$ cat config.mk
export PLATFORM = ihp-sg13g2
export DESIGN_NAME = input_conditioner
export DESIGN_NICKNAME = d
export VERILOG_FILES = /design/src/rtl/input_conditioner.sv
export SDC_FILE = /design/constraint.sdc
export NUM_CORES = 1
export LEC_CHECK = 0
export BUFFER_PORTS_ARGS = -buffer_cell sg13g2_buf_1
export CAP_MARGIN = 0
export CORE_ASPECT_RATIO = 0.75
export CORE_MARGIN = 25
export CORE_UTILIZATION = 25
export CTS_CLUSTER_DIAMETER = 30
export DETAILED_ROUTE_END_ITERATION = 6
export PLACE_DENSITY = 0.43
export SLEW_MARGIN = 5
export SYNTH_ARGS = -nofsm -noshare
export SYNTH_HDL_FRONTEND = slang
export SYNTH_SLANG_ARGS = --single-unit
export TNS_END_PERCENT = 30
$ cat constraint.sdc
create_clock -name clock -period 1.2 [get_ports clock]
set_clock_uncertainty 0.05 [all_clocks]
set_input_delay 0.18 -clock clock [delete_from_list [all_inputs] [get_ports clock]]
set_output_delay 0.18 -clock clock [all_outputs]
set_load 0.005 [all_outputs]
$ cat src/rtl/input_conditioner.sv
// Switch/button front end: two-flop synchronisers, per-channel debounce counters and a
// registered single-cycle load strobe on each accepted button press.
module input_conditioner #(
    parameter int DEBOUNCE_MAX = 50000,
    parameter int CNT_WIDTH    = 16
) (
    input  logic clock,
    input  logic reset,
    input  logic sw1,
    input  logic sw2,
    input  logic sw3,
    input  logic sw4,
    input  logic btn,
    output logic out_sw1,
    output logic out_sw2,
    output logic out_sw3,
    output logic out_sw4,
    output logic enabling
);

    localparam int NCH = 5;
    localparam logic [CNT_WIDTH-1:0] CNT_LAST = CNT_WIDTH'(DEBOUNCE_MAX - 1);

    // Channel order: bit 4 = sw1 ... bit 1 = sw4, bit 0 = btn.
    logic [NCH-1:0] raw_s;
    logic [NCH-1:0] s1_r;
    logic [NCH-1:0] s2_r;
    logic [NCH-1:0] clean_s;
    logic           btn_prev_r;
    logic           enabling_r;

    assign raw_s = {sw1, sw2, sw3, sw4, btn};

    // Two-flop synchroniser for all five raw inputs.
    always_ff @(posedge clock) begin
        if (reset) begin
            s1_r <= '0;
            s2_r <= '0;
        end else begin
            s1_r <= raw_s;
            s2_r <= s1_r;
        end
    end

    for (genvar i = 0; i < NCH; i++) begin : g_ch
        logic [CNT_WIDTH-1:0] cnt_r;
        logic                 clean_r;

        // Clean level flips only after DEBOUNCE_MAX consecutive mismatching cycles.
        always_ff @(posedge clock) begin
            if (reset) begin
                cnt_r   <= '0;
                clean_r <= 1'b0;
            end else if (s2_r[i] == clean_r) begin
                cnt_r <= '0;
            end else if (cnt_r == CNT_LAST) begin
                clean_r <= s2_r[i];
                cnt_r   <= '0;
            end else begin
                cnt_r <= cnt_r + CNT_WIDTH'(1);
            end
        end

        assign clean_s[i] = clean_r;
    end

    // Rising-edge detect on the clean button level gives one strobe per press.
    always_ff @(posedge clock) begin
        if (reset) begin
            btn_prev_r <= 1'b0;
            enabling_r <= 1'b0;
        end else begin
            btn_prev_r <= clean_s[0];
            enabling_r <= clean_s[0] & ~btn_prev_r;
        end
    end

    assign out_sw1  = clean_s[4];
    assign out_sw2  = clean_s[3];
    assign out_sw3  = clean_s[2];
    assign out_sw4  = clean_s[1];
    assign enabling = enabling_r;

    input_conditioner_chk u_chk (
        .clock     (clock),
        .reset     (reset),
        .clean_btn (clean_s[0]),
        .enabling  (enabling_r)
    );

endmodule

// Properties of the load strobe: never two cycles long, only while the button is clean-high.
module input_conditioner_chk (
    input logic clock,
    input logic reset,
    input logic clean_btn,
    input logic enabling
);

    a_single_cycle: assert property (@(posedge clock) disable iff (reset)
        enabling |=> !enabling);

    a_btn_high: assert property (@(posedge clock) disable iff (reset)
        enabling |-> clean_btn);

endmodule
Yosys cells after proc, flatten, opt, wreduce, memory -nomap -nowiden
Index checks and enable logic that the tools add are counted.
{"block": "word_totals", "rom_bits": 0, "latchBits": 0, "mem_count": 0, "output_inout_bits": 5, "mem_bits_rw": 0, "register_bits": 97}
{"block": "op_classes", "n_mux": 0, "reduce_logical": 10, "div_mod_pow": 0, "bitwise_logic": 7, "multipliers": 0, "shifts": 0, "n_lt_le_gt_ge": 0, "eq_ne": 10, "n_addsub": 5}
{"cell": "$add 16x1->16 const B", "n": 5}
{"cell": "$eq 16x16->1 const B", "n": 5}
{"cell": "$reduce_or 3->1", "n": 5}
{"cell": "$reduce_and 2->1", "n": 5}
{"cell": "$not 1->1", "n": 6}
{"cell": "$eq 1x1->1", "n": 5}
{"cell": "$and 1x1->1", "n": 1}

Depth between registers and ports, before layout
Gate-level depths: netlist (run 1).
{"block": "depth", "word_depth": 3, "ltp_mapped": 8, "mapped_depth_nobuf": 4}

Worst setup path after synthesis (run 1)
Ideal clock, no wire load.
{"block": "synth_path", "kind": "register -> register", "start": "register g_ch[3].cnt_r[0]", "end": "register g_ch[3].cnt_r[13]", "synth_period_minus_slack_ns": 1.147, "path_stages_with_launch": 9, "t_required_ns": 1.031, "arrival_time_ns": 0.978, "slack_ns": 0.053, "setup_ns": 0.119, "path_cell_list": "dfrbpq_1 buf_8 and4_1 buf_8 nand4_1 o21ai_1 buf_4 buf_8 nor2_1"}
{"block": "synth_between", "elab_chain_cells": 2, "word_cells_on_any_way": 3}
{"element": "from (decl)", "line_no": "46", "text": "logic [CNT_WIDTH-1:0] cnt_r;"}
{"element": "from (signal assigned)", "line_no": "60", "text": "cnt_r <= cnt_r + CNT_WIDTH'(1);"}
{"element": "branches (longest 2 deep; another with $add 16x1->16)"}
Parallel ways; which one is timed is not known.
A chain may end at the register's enable or synchronous reset.

Final worst setup path (run 1)
{"block": "layout_path", "start": "register g_ch[1].cnt_r[2]", "end": "register g_ch[1].cnt_r[8]"}
{"block": "layout_between", "elab_chain_cells": 2, "word_cells_on_any_way": 3}
{"element": "from (decl)", "line_no": "46"}
{"element": "from (signal assigned)", "line_no": "60"}
{"element": "branches (longest 2 deep; another with $add 16x1->16)"}
Parallel ways; which one is timed is not known.

==> tab_implementation.tex, run 1 <==
\begin{tabular}{lr}
\hline
Metric & Value \\
\hline
\multicolumn{2}{l}{\textbf{Pwr}} \\
Power, Total & 0.007555 W \\
Peak supply drop & 7715 µV \\
P\_leak & 1498 nW \\
Power per cell area & 698.9 mW/mm² \\
\multicolumn{2}{l}{\textbf{Setup path}} \\
Endpoint class of the critical path & flop \\
Maximum fanout count along the critical path & 7 \\
Arrival time worst endpoint & 1260 ps \\
Worst setup path category & flop to flop \\
Startpoint types & flop \\
Required time of the worst setup path & 1330 ps \\
\multicolumn{2}{l}{\textbf{Drt}} \\
Via-per-instance ratio & 5.162 \\
Sum of Metal4 wire segment lengths after detailed routing & 60 µm \\
Metal3 WL post-DR & 6173 µm \\
First-pass detailed-route iteration total & 4 \\
Number of nets still failing antenna checks after routing & 0 \\
Via count & 3495 \\
Routed wire length per instance & 18.85 µm \\
DRC violations left & 0 \\
Total wirelength of the detailed-routed design & 12760 µm \\
DR iter-0 viols & 140 \\
Wire length on Metal2 & 6528 µm \\
\multicolumn{2}{l}{\textbf{STA}} \\
Unrepaired setup endpoints after global routing & true \\
Slew at the pin with the worst max-slew slack & 260.3 ps \\
Setup Total Neg Slack & 0 ps \\
Hold Vio Cnt, Final & 0 \\
Max-slew violation total from the final report & 0 \\
Shortest clock period the worst path allows after layout & 1130 ps \\
Fmax & 0.8850 GHz \\
Final cycle utilization of the critical path & 94.16\% \\
Worst slew margin relative to its limit & 89.62\% \\
Pins over their fanout limit & 1 \\
Final setup viols & 0 \\
\multicolumn{2}{l}{\textbf{Floorplanning}} \\
Horizontal extent of the die & 266.0 µm \\
Die ar. & 0.05640 mm² \\
Placeable core region & 0.03422 mm² \\
Number of placed I/O pins & 12 \\
Die extent in y & 212.0 µm \\
Effective utilization at floorplan & 25.57\% \\
Tap cells & 0 \\
Standard-cell row count & 42 \\
\multicolumn{2}{l}{\textbf{Placed design}} \\
Number of buffers added on ports & 11 \\
Post-detail-place hpwl & 9460 µm \\
Placed instance count & 636 \\
Final weighted congestion of routability-driven global placement & 0.4373 \\
\multicolumn{2}{l}{\textbf{Global route}} \\
Total overflow reported by the global router & 0 \\
Via count of the first global-routing pass & 3804 \\
Aggregate global-route resource usage & 3.227\% \\
Global-route wire length before repair & 21400 µm \\
Largest net degree at the start of global routing & 17 \\
Number of antenna violations at the first check in global routing & 0 \\
\multicolumn{2}{l}{\textbf{Yosys}} \\
Portion of the post-synthesis area used by sequential elements & 54.31\% \\
Synthesized flop and latch total & 97 \\
Synthesized area & 0.008749 mm² \\
Post-synth top flop & dfrbpq\_1 \\
Syn Area/Cell & 17.46 µm² \\
Number of warnings issued by yosys & 1 \\
Cell count after synthesis & 501 \\
Distinct cell type count of the synthesized netlist & 28 \\
\multicolumn{2}{l}{\textbf{Cells and area}} \\
Filler-free cell count of the finished design & 677 \\
N\_diodes & 0 \\
Sequential cell area in the final layout & 0.004761 mm² \\
Post-Route Utilization & 31.59\% \\
Final net count & 671 \\
Share of post-route cells with drive strength above 1 & 8.863\% \\
Filler instances & 2265 \\
Footprint of the multi-input gates & 0.003689 mm² \\
Synth-to-layout area growth & 23.56\% \\
\multicolumn{2}{l}{\textbf{Clock network}} \\
Clock Latency Late Sink & 300 ps \\
Clock H-tree levels & 4 \\
Clock transition at the registers of the reported paths & 30 ps \\
Clock buffer count from CTS & 17 \\
CTS root buffer & buf\_8 \\
CTS tree & built \\
CTS max path bufs & 2 \\
TritonCTS sink count & 97 \\
\multicolumn{2}{l}{\textbf{Status}} \\
Failing checks & fanout limit \\
Status & finished with violations \\
\multicolumn{2}{l}{\textbf{Worst hold path}} \\
Path class of the lowest-slack min-delay path & input pin to flop \\
\multicolumn{2}{l}{\textbf{Run}} \\
Maxcap violations & 0 \\
\hline
\end{tabular}
==> cell usage after synthesis, types with 4 or more instances <==
cell | count | area [µm²]
and2_1 | 4 | 36.29
nand3_1 | 21 | 190.5
xnor2_1 | 56 | 812.9
nor2_1 | 91 | 660.4
inv_1 | 27 | 147.0
nor3_1 | 16 | 145.2
nor2b_1 | 16 | 145.2
buf_2 | 8 | 72.58
a21o_1 | 7 | 88.91
xor2_1 | 17 | 246.8
or2_1 | 7 | 63.50
dfrbpq_1 | 97 | 4752
nor4_1 | 20 | 217.7
a21oi_1 | 12 | 108.9
o21ai_1 | 9 | 81.65
buf_1 | 14 | 101.6
nand2_1 | 25 | 181.4
or4_1 | 7 | 101.6
nand4_1 | 24 | 261.3
nand2b_1 | 7 | 63.50
==> per-stage QoR <==
step	worst slack [ps]	instance area, µm²	hold slack [ps]
4_1_cts	7.802	10620	3.321
2_1_floorplan	52.90	9446	164.4
3_5_place_dp	-69.07	9707	174.5
3_3_place_gp	-17.64	9707	168.5
5_1_grt	-6.964	10810	1.153
6_report	70.06	10810	7.267
==> area by class of cell <==
type	instances	area share, %
flip-flops and latches	97	44.04
multi-input cells	348	34.12
clock buffers	17	6.932
tie cells	97	6.512
repair buffers	76	6.277
inverters	27	1.360
clock inverters	15	0.7553
==> where the power goes <==
group	internal [W]	switching [W]
Clock	0.00203	0.00101
Combinational	0.0000398	0.0000669
Sequential	0.00440	0.00000541
Total	0.00647	0.00108
==> timing repair <==
item,4_1_cts,5_1_grt
hold buffers,4,0
resized for setup,0,26
setup endpoints to repair,11,39
pin swaps,1,9
hold endpoints to repair,4,0
setup buffers,1,4
==> per-layer routing <==
metal / share of wire [%] / track usage [%]
Metal2: 51 / 6.786
Metal3: 48 / 6.149
Metal5: 0 / 0
Metal4: 0.47 / 0
==> logic make-up (layout without fill, tap and decap cells) <==
| family | after synthesis | after routing | share of synthesized area [%] |
|---|---|---|---|
| buffers and inverters | 55 | 135 | 4.977 |
| muxes | 1 | 1 | 0.2074 |
| AOI/OAI and AO/OA | 28 | 28 | 3.194 |
| and+or+nand+nor | 246 | 246 | 25.11 |
| other | 1 | 97 | 0.08295 |
| DFF | 97 | 97 | 54.31 |
| xor gates and xnor gates | 73 | 73 | 12.11 |
==> state kept, by name, summed over array words and instances, names as in the netlist <==
signal / flops
btn_prev_r: 1
g_ch.cnt_r: 80
out_sw1: 1
g_ch.clean_r: 1
out_sw4: 1
s1_r: 5
s2_r: 5
enabling: 1
out_sw2: 1
out_sw3: 1
==> worst max-delay path: stages, from the launching register on <==
cell and delay, ps:
dfrbpq_1 210, nand4_1 100, buf_4 110, or4_1 200, o21ai_1 140, buf_2 150, nor2_1 50
==> path summary, 6_finish.rpt <==
kind / endpoint / depth (start not counted) / slack [ps] / startpoint
setup / recovery: g_ch[1].cnt_r[8] / 6 / 70 / g_ch[1].cnt_r[2]
hold / removal: s1_r[1] / 2 / 7 / sw4
setup reg to reg: g_ch[1].cnt_r[8] / 6 / 70 / g_ch[1].cnt_r[2]
hold reg to reg: enabling / 1 / 180 / btn_prev_r
==> cell usage in the layout (no fill, tap or decap) <==
master	n
nor4_1	9
buf_16	16
nand2b_1	7
nand3_1	21
xor2_1	17
a21o_1	7
nand3b_1	1
buf_4	4
and2_1	4
o21ai_1	9
nand4_1	24
tiehi	97
nor3_1	14
dlygate4sd3_1	4
nor3_2	2
buf_8	3
nor2b_1	16
inv_1	42
nor4_2	14
or3_1	3
buf_2	16
nor2_1	91
mux2_1	1
a21oi_1	12
or4_1	7
nand2_1	25
or2_1	7
buf_1	50
dfrbpq_1	92
and4_1	1
dfrbpq_2	5
xnor2_1	56
(Power assumes the default switching activity.)
==> inputs of run 2 (changes only) <==
PLACE_DENSITY = not set   (was 0.43)
==> run 2 against run 1 <==
The flow still finishes with violations (fanout limit). Largest power group unchanged. Setup slack better by 2.4 ps. Largest cell class unchanged. Worst hold slack gained 8.2 ps. Sequential share of layout area increased by 0.59 points. Clock power hardly changed. Non-clock buffer count fell by 10. Register-to-register slack barely moved. Sequential cell count did not move.
==> tab_implementation.tex, run 2 (same netlist as run 1, synthesis figures left out) <==
\begin{tabular}{lr}
\hline
Metric & Value \\
\hline
\multicolumn{2}{l}{\textbf{Status}} \\
Status & finished with violations \\
Failing checks & fanout limit \\
\multicolumn{2}{l}{\textbf{Clock network}} \\
TritonCTS sink count & 97 \\
Clock buffer count from CTS & 17 \\
Clock H-tree levels & 4 \\
CTS max path bufs & 2 \\
Clock transition at the registers of the reported paths & 30 ps \\
CTS root buffer & buf\_8 \\
Clock Latency Late Sink & 300 ps \\
CTS tree & built \\
\multicolumn{2}{l}{\textbf{Setup path}} \\
Worst setup path category & flop to flop \\
Maximum fanout count along the critical path & 3 \\
Start point of the critical path & g\_ch[0].cnt\_r[3] \\
Flop2flop setup slack & 70 ps \\
R2R Path End & g\_ch[0].cnt\_r[6] \\
Logic depth of the worst register-to-register path & 6 \\
Endpoint class of the critical path & flop \\
Arrival time worst endpoint & 1260 ps \\
Startpoint types & flop \\
Reg2reg start & g\_ch[0].cnt\_r[3] \\
Required time of the worst setup path & 1330 ps \\
End of the critical path & g\_ch[0].cnt\_r[6] \\
\multicolumn{2}{l}{\textbf{Drt}} \\
Via count & 3443 \\
Via-per-instance ratio & 5.162 \\
DRC violations left & 0 \\
Metal3 WL post-DR & 5625 µm \\
Number of nets still failing antenna checks after routing & 0 \\
Routed wire length per instance & 18.25 µm \\
DR iter-0 viols & 153 \\
Sum of Metal4 wire segment lengths after detailed routing & 139 µm \\
First-pass detailed-route iteration total & 4 \\
Wire length on Metal2 & 6411 µm \\
Total wirelength of the detailed-routed design & 12180 µm \\
\multicolumn{2}{l}{\textbf{Cells and area}} \\
Post-Route Utilization & 31.16\% \\
Synth-to-layout area growth & 21.88\% \\
Biggest registers after layout & g\_ch.cnt\_r (80), s1\_r (5), s2\_r (5) \\
Commonest non-fill, non-tap cell in the layout & tiehi \\
Filler instances & 2244 \\
Sequential cell area in the final layout & 0.004759 mm² \\
Share of post-route cells with drive strength above 1 & 7.646\% \\
N\_diodes & 0 \\
Register name with the most flops & g\_ch.cnt\_r \\
Final net count & 661 \\
Footprint of the multi-input gates & 0.003642 mm² \\
Top library cells by usage in the layout, fill and taps aside & tiehi, dfrbpq\_1, nor2\_1, xnor2\_1, buf\_1 \\
Max reg flops & 80 \\
\multicolumn{2}{l}{\textbf{Floorplanning}} \\
Placeable core region & 0.03422 mm² \\
Standard-cell row count & 42 \\
Effective utilization at floorplan & 25.57\% \\
Die extent in y & 212.0 µm \\
Die ar. & 0.05640 mm² \\
Number of placed I/O pins & 12 \\
Horizontal extent of the die & 266.0 µm \\
Tap cells & 0 \\
\multicolumn{2}{l}{\textbf{STA}} \\
Tightest hold margin & 15.45 ps \\
Final setup viols & 0 \\
Slew at the pin with the worst max-slew slack & 244.5 ps \\
Hold Vio Cnt, Final & 0 \\
Worst slew margin relative to its limit & 90.25\% \\
Final cycle utilization of the critical path & 93.96\% \\
Setup Total Neg Slack & 0 ps \\
Shortest clock period the worst path allows after layout & 1128 ps \\
Fmax & 0.8869 GHz \\
Max-slew violation total from the final report & 0 \\
Pins over their fanout limit & 1 \\
Unrepaired setup endpoints after global routing & true \\
\multicolumn{2}{l}{\textbf{Placed design}} \\
Final weighted congestion of routability-driven global placement & 0.4388 \\
Number of buffers added on ports & 11 \\
Post-detail-place hpwl & 8935 µm \\
\multicolumn{2}{l}{\textbf{Run}} \\
Maxcap violations & 0 \\
\multicolumn{2}{l}{\textbf{Global route}} \\
Total overflow reported by the global router & 0 \\
Aggregate global-route resource usage & 3.055\% \\
Via count of the first global-routing pass & 3620 \\
Global-route wire length before repair & 20350 µm \\
Number of antenna violations at the first check in global routing & 0 \\
Largest net degree at the start of global routing & 17 \\
\multicolumn{2}{l}{\textbf{Pwr}} \\
P\_leak & 1513 nW \\
Power per cell area & 707.8 mW/mm² \\
Peak supply drop & 6968 µV \\
Power, Total & 0.007547 W \\
\multicolumn{2}{l}{\textbf{Worst hold path}} \\
Path class of the lowest-slack min-delay path & input pin to flop \\
\hline
\end{tabular}
## run 2: final cells by class
class / count / area share, %
clock buffers: 17 / 7.027
clock inverters: 15 / 0.7657
inverters: 27 / 1.378
multi-input cells: 348 / 34.15
flip-flops and latches: 97 / 44.63
tie cells: 97 / 6.602
repair buffers: 66 / 5.445
## run 2: layer usage
| metal | vias up | track usage (%) | share of wire, % |
|---|---|---|---|
| Metal3 | 36 | 5.320 | 46 |
| Metal4 | 0 | 0 | 1.1 |
| Metal1 | 1957 | - | - |
| Metal5 | - | 0 | 0 |
| Metal2 | 1450 | 7.054 | 53 |
## run 2: worst min-delay path by stage
stage | cells after the start | end | startpoint
floorplan | 1 | enabling | btn_prev_r
finish | 2 | s1_r[1] | sw4
global placement | 1 | enabling | btn_prev_r
detailed placement | 1 | enabling | btn_prev_r
global route | 2 | s1_r[1] | sw4
CTS | 2 | s1_r[1] | sw4
## run 2: per-stage QoR
stage | worst slack [ps] | std cells | instance area, µm²
after floorplan | 52.90 | 597 | 9446
after global placement | 23.48 | 629 | 9615
after detailed placement | 7.636 | 629 | 9615
after CTS | 28.25 | 665 | 10510
after global routing | -48.73 | 667 | 10660
final | 72.47 | 667 | 10660
## run 2: power breakdown
| part | total, W | internal [W] | switching [W] |
|---|---|---|---|
| Combinational | 0.000102 | 0.0000355 | 0.0000661 |
| Clock | 0.00304 | 0.00203 | 0.00101 |
| Sequential | 0.00440 | 0.00440 | 0.00000667 |
## run 2: worst max-delay path, stage by stage, from the launching register on
cell and delay, ps:
dfrbpq_1 190, nand4_1 150, or4_1 230, o21ai_1 160, buf_1 110, buf_1 80, nor2_1 40
## run 2: timing repair
action / 4_1_cts / 5_1_grt
endpoints found under the setup margin: 1 / 46
pin swaps: 0 / 12
hold buffers: 4 / 0
gates resized for setup: 1 / 28
setup buffers: 0 / 2
hold endpoints to repair: 4 / 0
==> inputs of run 3 (changes only) <==
CELL_PAD_IN_SITES_DETAIL_PLACEMENT = 0   (was not set)
CELL_PAD_IN_SITES_GLOBAL_PLACEMENT = 1   (was not set)
PLACE_DENSITY_LB_ADDON = 0.1   (was not set)
==> run 3 against run 2 <==
Fmax is 0.39% higher. Worst hold slack better by 100 ps. Die area stayed put. Routed wire length is 6.8% higher. Combinational power is 7% higher. Clock power is 1% higher. Final cell count is 2.5% higher. The run still ends with fanout limit unresolved. Critical endpoint is now g_ch[1].cnt_r[10]. First-iteration DRC count is 50% lower.
==> tab_implementation.tex, run 3 (same netlist as run 1, synthesis figures left out) <==
\begin{tabular}{lr}
\hline
Metric & Value \\
\hline
\multicolumn{2}{l}{\textbf{Worst hold path}} \\
Path class of the lowest-slack min-delay path & input pin to flop \\
\multicolumn{2}{l}{\textbf{Global route}} \\
Aggregate global-route resource usage & 3.354\% \\
Most utilized layer in the global route result & Metal3 \\
Global routing usage on Metal3 & 6.808\% \\
Total overflow reported by the global router & 0 \\
Grt Metal2 use & 6.534\% \\
Via count of the first global-routing pass & 3815 \\
Global-route wire length before repair & 21820 µm \\
Number of antenna violations at the first check in global routing & 0 \\
Largest net degree at the start of global routing & 17 \\
Metal4 Resource Use GR & 0\% \\
\multicolumn{2}{l}{\textbf{Placed design}} \\
Final weighted congestion of routability-driven global placement & 0.4473 \\
Number of buffers added on ports & 11 \\
Placed instance count & 642 \\
Post-detail-place hpwl & 9702 µm \\
\multicolumn{2}{l}{\textbf{Floorplanning}} \\
Effective utilization at floorplan & 25.57\% \\
Placeable core region & 0.03422 mm² \\
Standard-cell row count & 42 \\
Die extent in y & 212.0 µm \\
Tap cells & 0 \\
Die ar. & 0.05640 mm² \\
Number of placed I/O pins & 12 \\
Horizontal extent of the die & 266.0 µm \\
\multicolumn{2}{l}{\textbf{Pwr}} \\
Peak supply drop & 15390 µV \\
P\_leak & 1496 nW \\
Power per cell area & 702.4 mW/mm² \\
Power, Total & 0.007592 W \\
\multicolumn{2}{l}{\textbf{Setup path}} \\
Worst setup path category & flop to flop \\
Maximum fanout count along the critical path & 8 \\
Kind of cell adding the most delay to the critical path & simple AND/OR/NAND/NOR gates \\
Crit path buffers/inverters & 2 \\
Endpoint class of the critical path & flop \\
Delay of the slowest critical-path stage & 210 ps \\
Startpoint types & flop \\
Library cell contributing the largest single delay on the critical path & nor4\_1 \\
Required time of the worst setup path & 1340 ps \\
Critical path, cell by cell & nand4\_1 -> buf\_2 -> buf\_1 -> nor4\_1 -> xnor2\_1 -> nor2\_1 \\
Arrival time worst endpoint & 1260 ps \\
\multicolumn{2}{l}{\textbf{Cells and area}} \\
Share of post-route cells with drive strength above 1 & 7.602\% \\
Filler-free cell count of the finished design & 684 \\
Biggest registers after layout & g\_ch.cnt\_r (80), s1\_r (5), s2\_r (5) \\
Post-Route Utilization & 31.59\% \\
Final net count & 678 \\
Register name with the most flops & g\_ch.cnt\_r \\
Footprint of the multi-input gates & 0.003612 mm² \\
N\_diodes & 0 \\
Max reg flops & 80 \\
Commonest non-fill, non-tap cell in the layout & tiehi \\
Sequential cell area in the final layout & 0.004765 mm² \\
Top library cells by usage in the layout, fill and taps aside & tiehi, dfrbpq\_1, nor2\_1, buf\_1, xnor2\_1 \\
Synth-to-layout area growth & 23.54\% \\
Filler instances & 2281 \\
\multicolumn{2}{l}{\textbf{Drt}} \\
Total wirelength of the detailed-routed design & 13000 µm \\
Routed wire length per instance & 19.01 µm \\
Via count & 3472 \\
First-pass detailed-route iteration total & 4 \\
DR iter-0 viols & 76 \\
Number of nets still failing antenna checks after routing & 0 \\
Via-per-instance ratio & 5.076 \\
DRC violations left & 0 \\
\multicolumn{2}{l}{\textbf{Clock network}} \\
Clock transition at the registers of the reported paths & 30 ps \\
CTS max path bufs & 2 \\
Clock Latency Late Sink & 300 ps \\
CTS tree & built \\
TritonCTS sink count & 97 \\
Clock H-tree levels & 4 \\
CTS root buffer & buf\_8 \\
Clock buffer count from CTS & 17 \\
\multicolumn{2}{l}{\textbf{STA}} \\
Final setup viols & 0 \\
Pins over their fanout limit & 1 \\
Slew at the pin with the worst max-slew slack & 257.4 ps \\
Worst slew margin relative to its limit & 89.73\% \\
Final cycle utilization of the critical path & 93.60\% \\
Tightest hold margin & 115.4 ps \\
Max-slew violation total from the final report & 0 \\
Fmax & 0.8904 GHz \\
Unrepaired setup endpoints after global routing & true \\
Hold Vio Cnt, Final & 0 \\
Shortest clock period the worst path allows after layout & 1123 ps \\
\multicolumn{2}{l}{\textbf{Status}} \\
Failing checks & fanout limit \\
Status & finished with violations \\
\multicolumn{2}{l}{\textbf{Run}} \\
Maxcap violations & 0 \\
\hline
\end{tabular}
run 3: final timing paths:
path | startpoint | end | slack [ps] | cells after the start
max | g_ch[1].cnt_r[2] | g_ch[1].cnt_r[10] | 80 | 6
min | reset | out_sw2 | 120 | 2
max reg2reg | g_ch[1].cnt_r[2] | g_ch[1].cnt_r[10] | 80 | 6
min reg2reg | btn_prev_r | enabling | 180 | 1
run 3: through the flow:
| step | setup TNS, ps | cell area (µm²) | setup slack [ps] |
|---|---|---|---|
| 6_report | 0 | 10810 | 76.86 |
| 5_1_grt | -61.23 | 10810 | -14.59 |
| 4_1_cts | 0 | 10650 | 13.70 |
| 3_5_place_dp | -10.01 | 9723 | -4.651 |
| 3_3_place_gp | 0 | 9723 | 9.879 |
| 2_1_floorplan | 0 | 9446 | 52.90 |
run 3: layout make-up:
cell class              count  area share, %
clock buffers              17          6.933
clock inverters            15         0.7554
inverters                  27          1.360
multi-input cells         348          33.42
flip-flops and latches     97          44.08
tie cells                  97          6.513
repair buffers             83          6.933
run 3: layer usage:
metal | wire [µm] | up-vias
Metal5 | 0 | -
Metal4 | 39 | 0
Metal3 | 6854 | 8
Metal2 | 6107 | 1469
Metal1 | - | 1995
run 3: where the power goes:
group,switching (W),internal (W)
combinational,0.0000672,0.0000423
clock,0.00104,0.00203
sequential,0.00000552,0.00440
run 3: repair_timing:
item,4_1_cts,5_1_grt
pin swaps,2,18
resized for setup,2,24
setup buffers,1,4
hold buffers,5,0
endpoints found under the setup margin,10,46
hold endpoints to repair,5,0
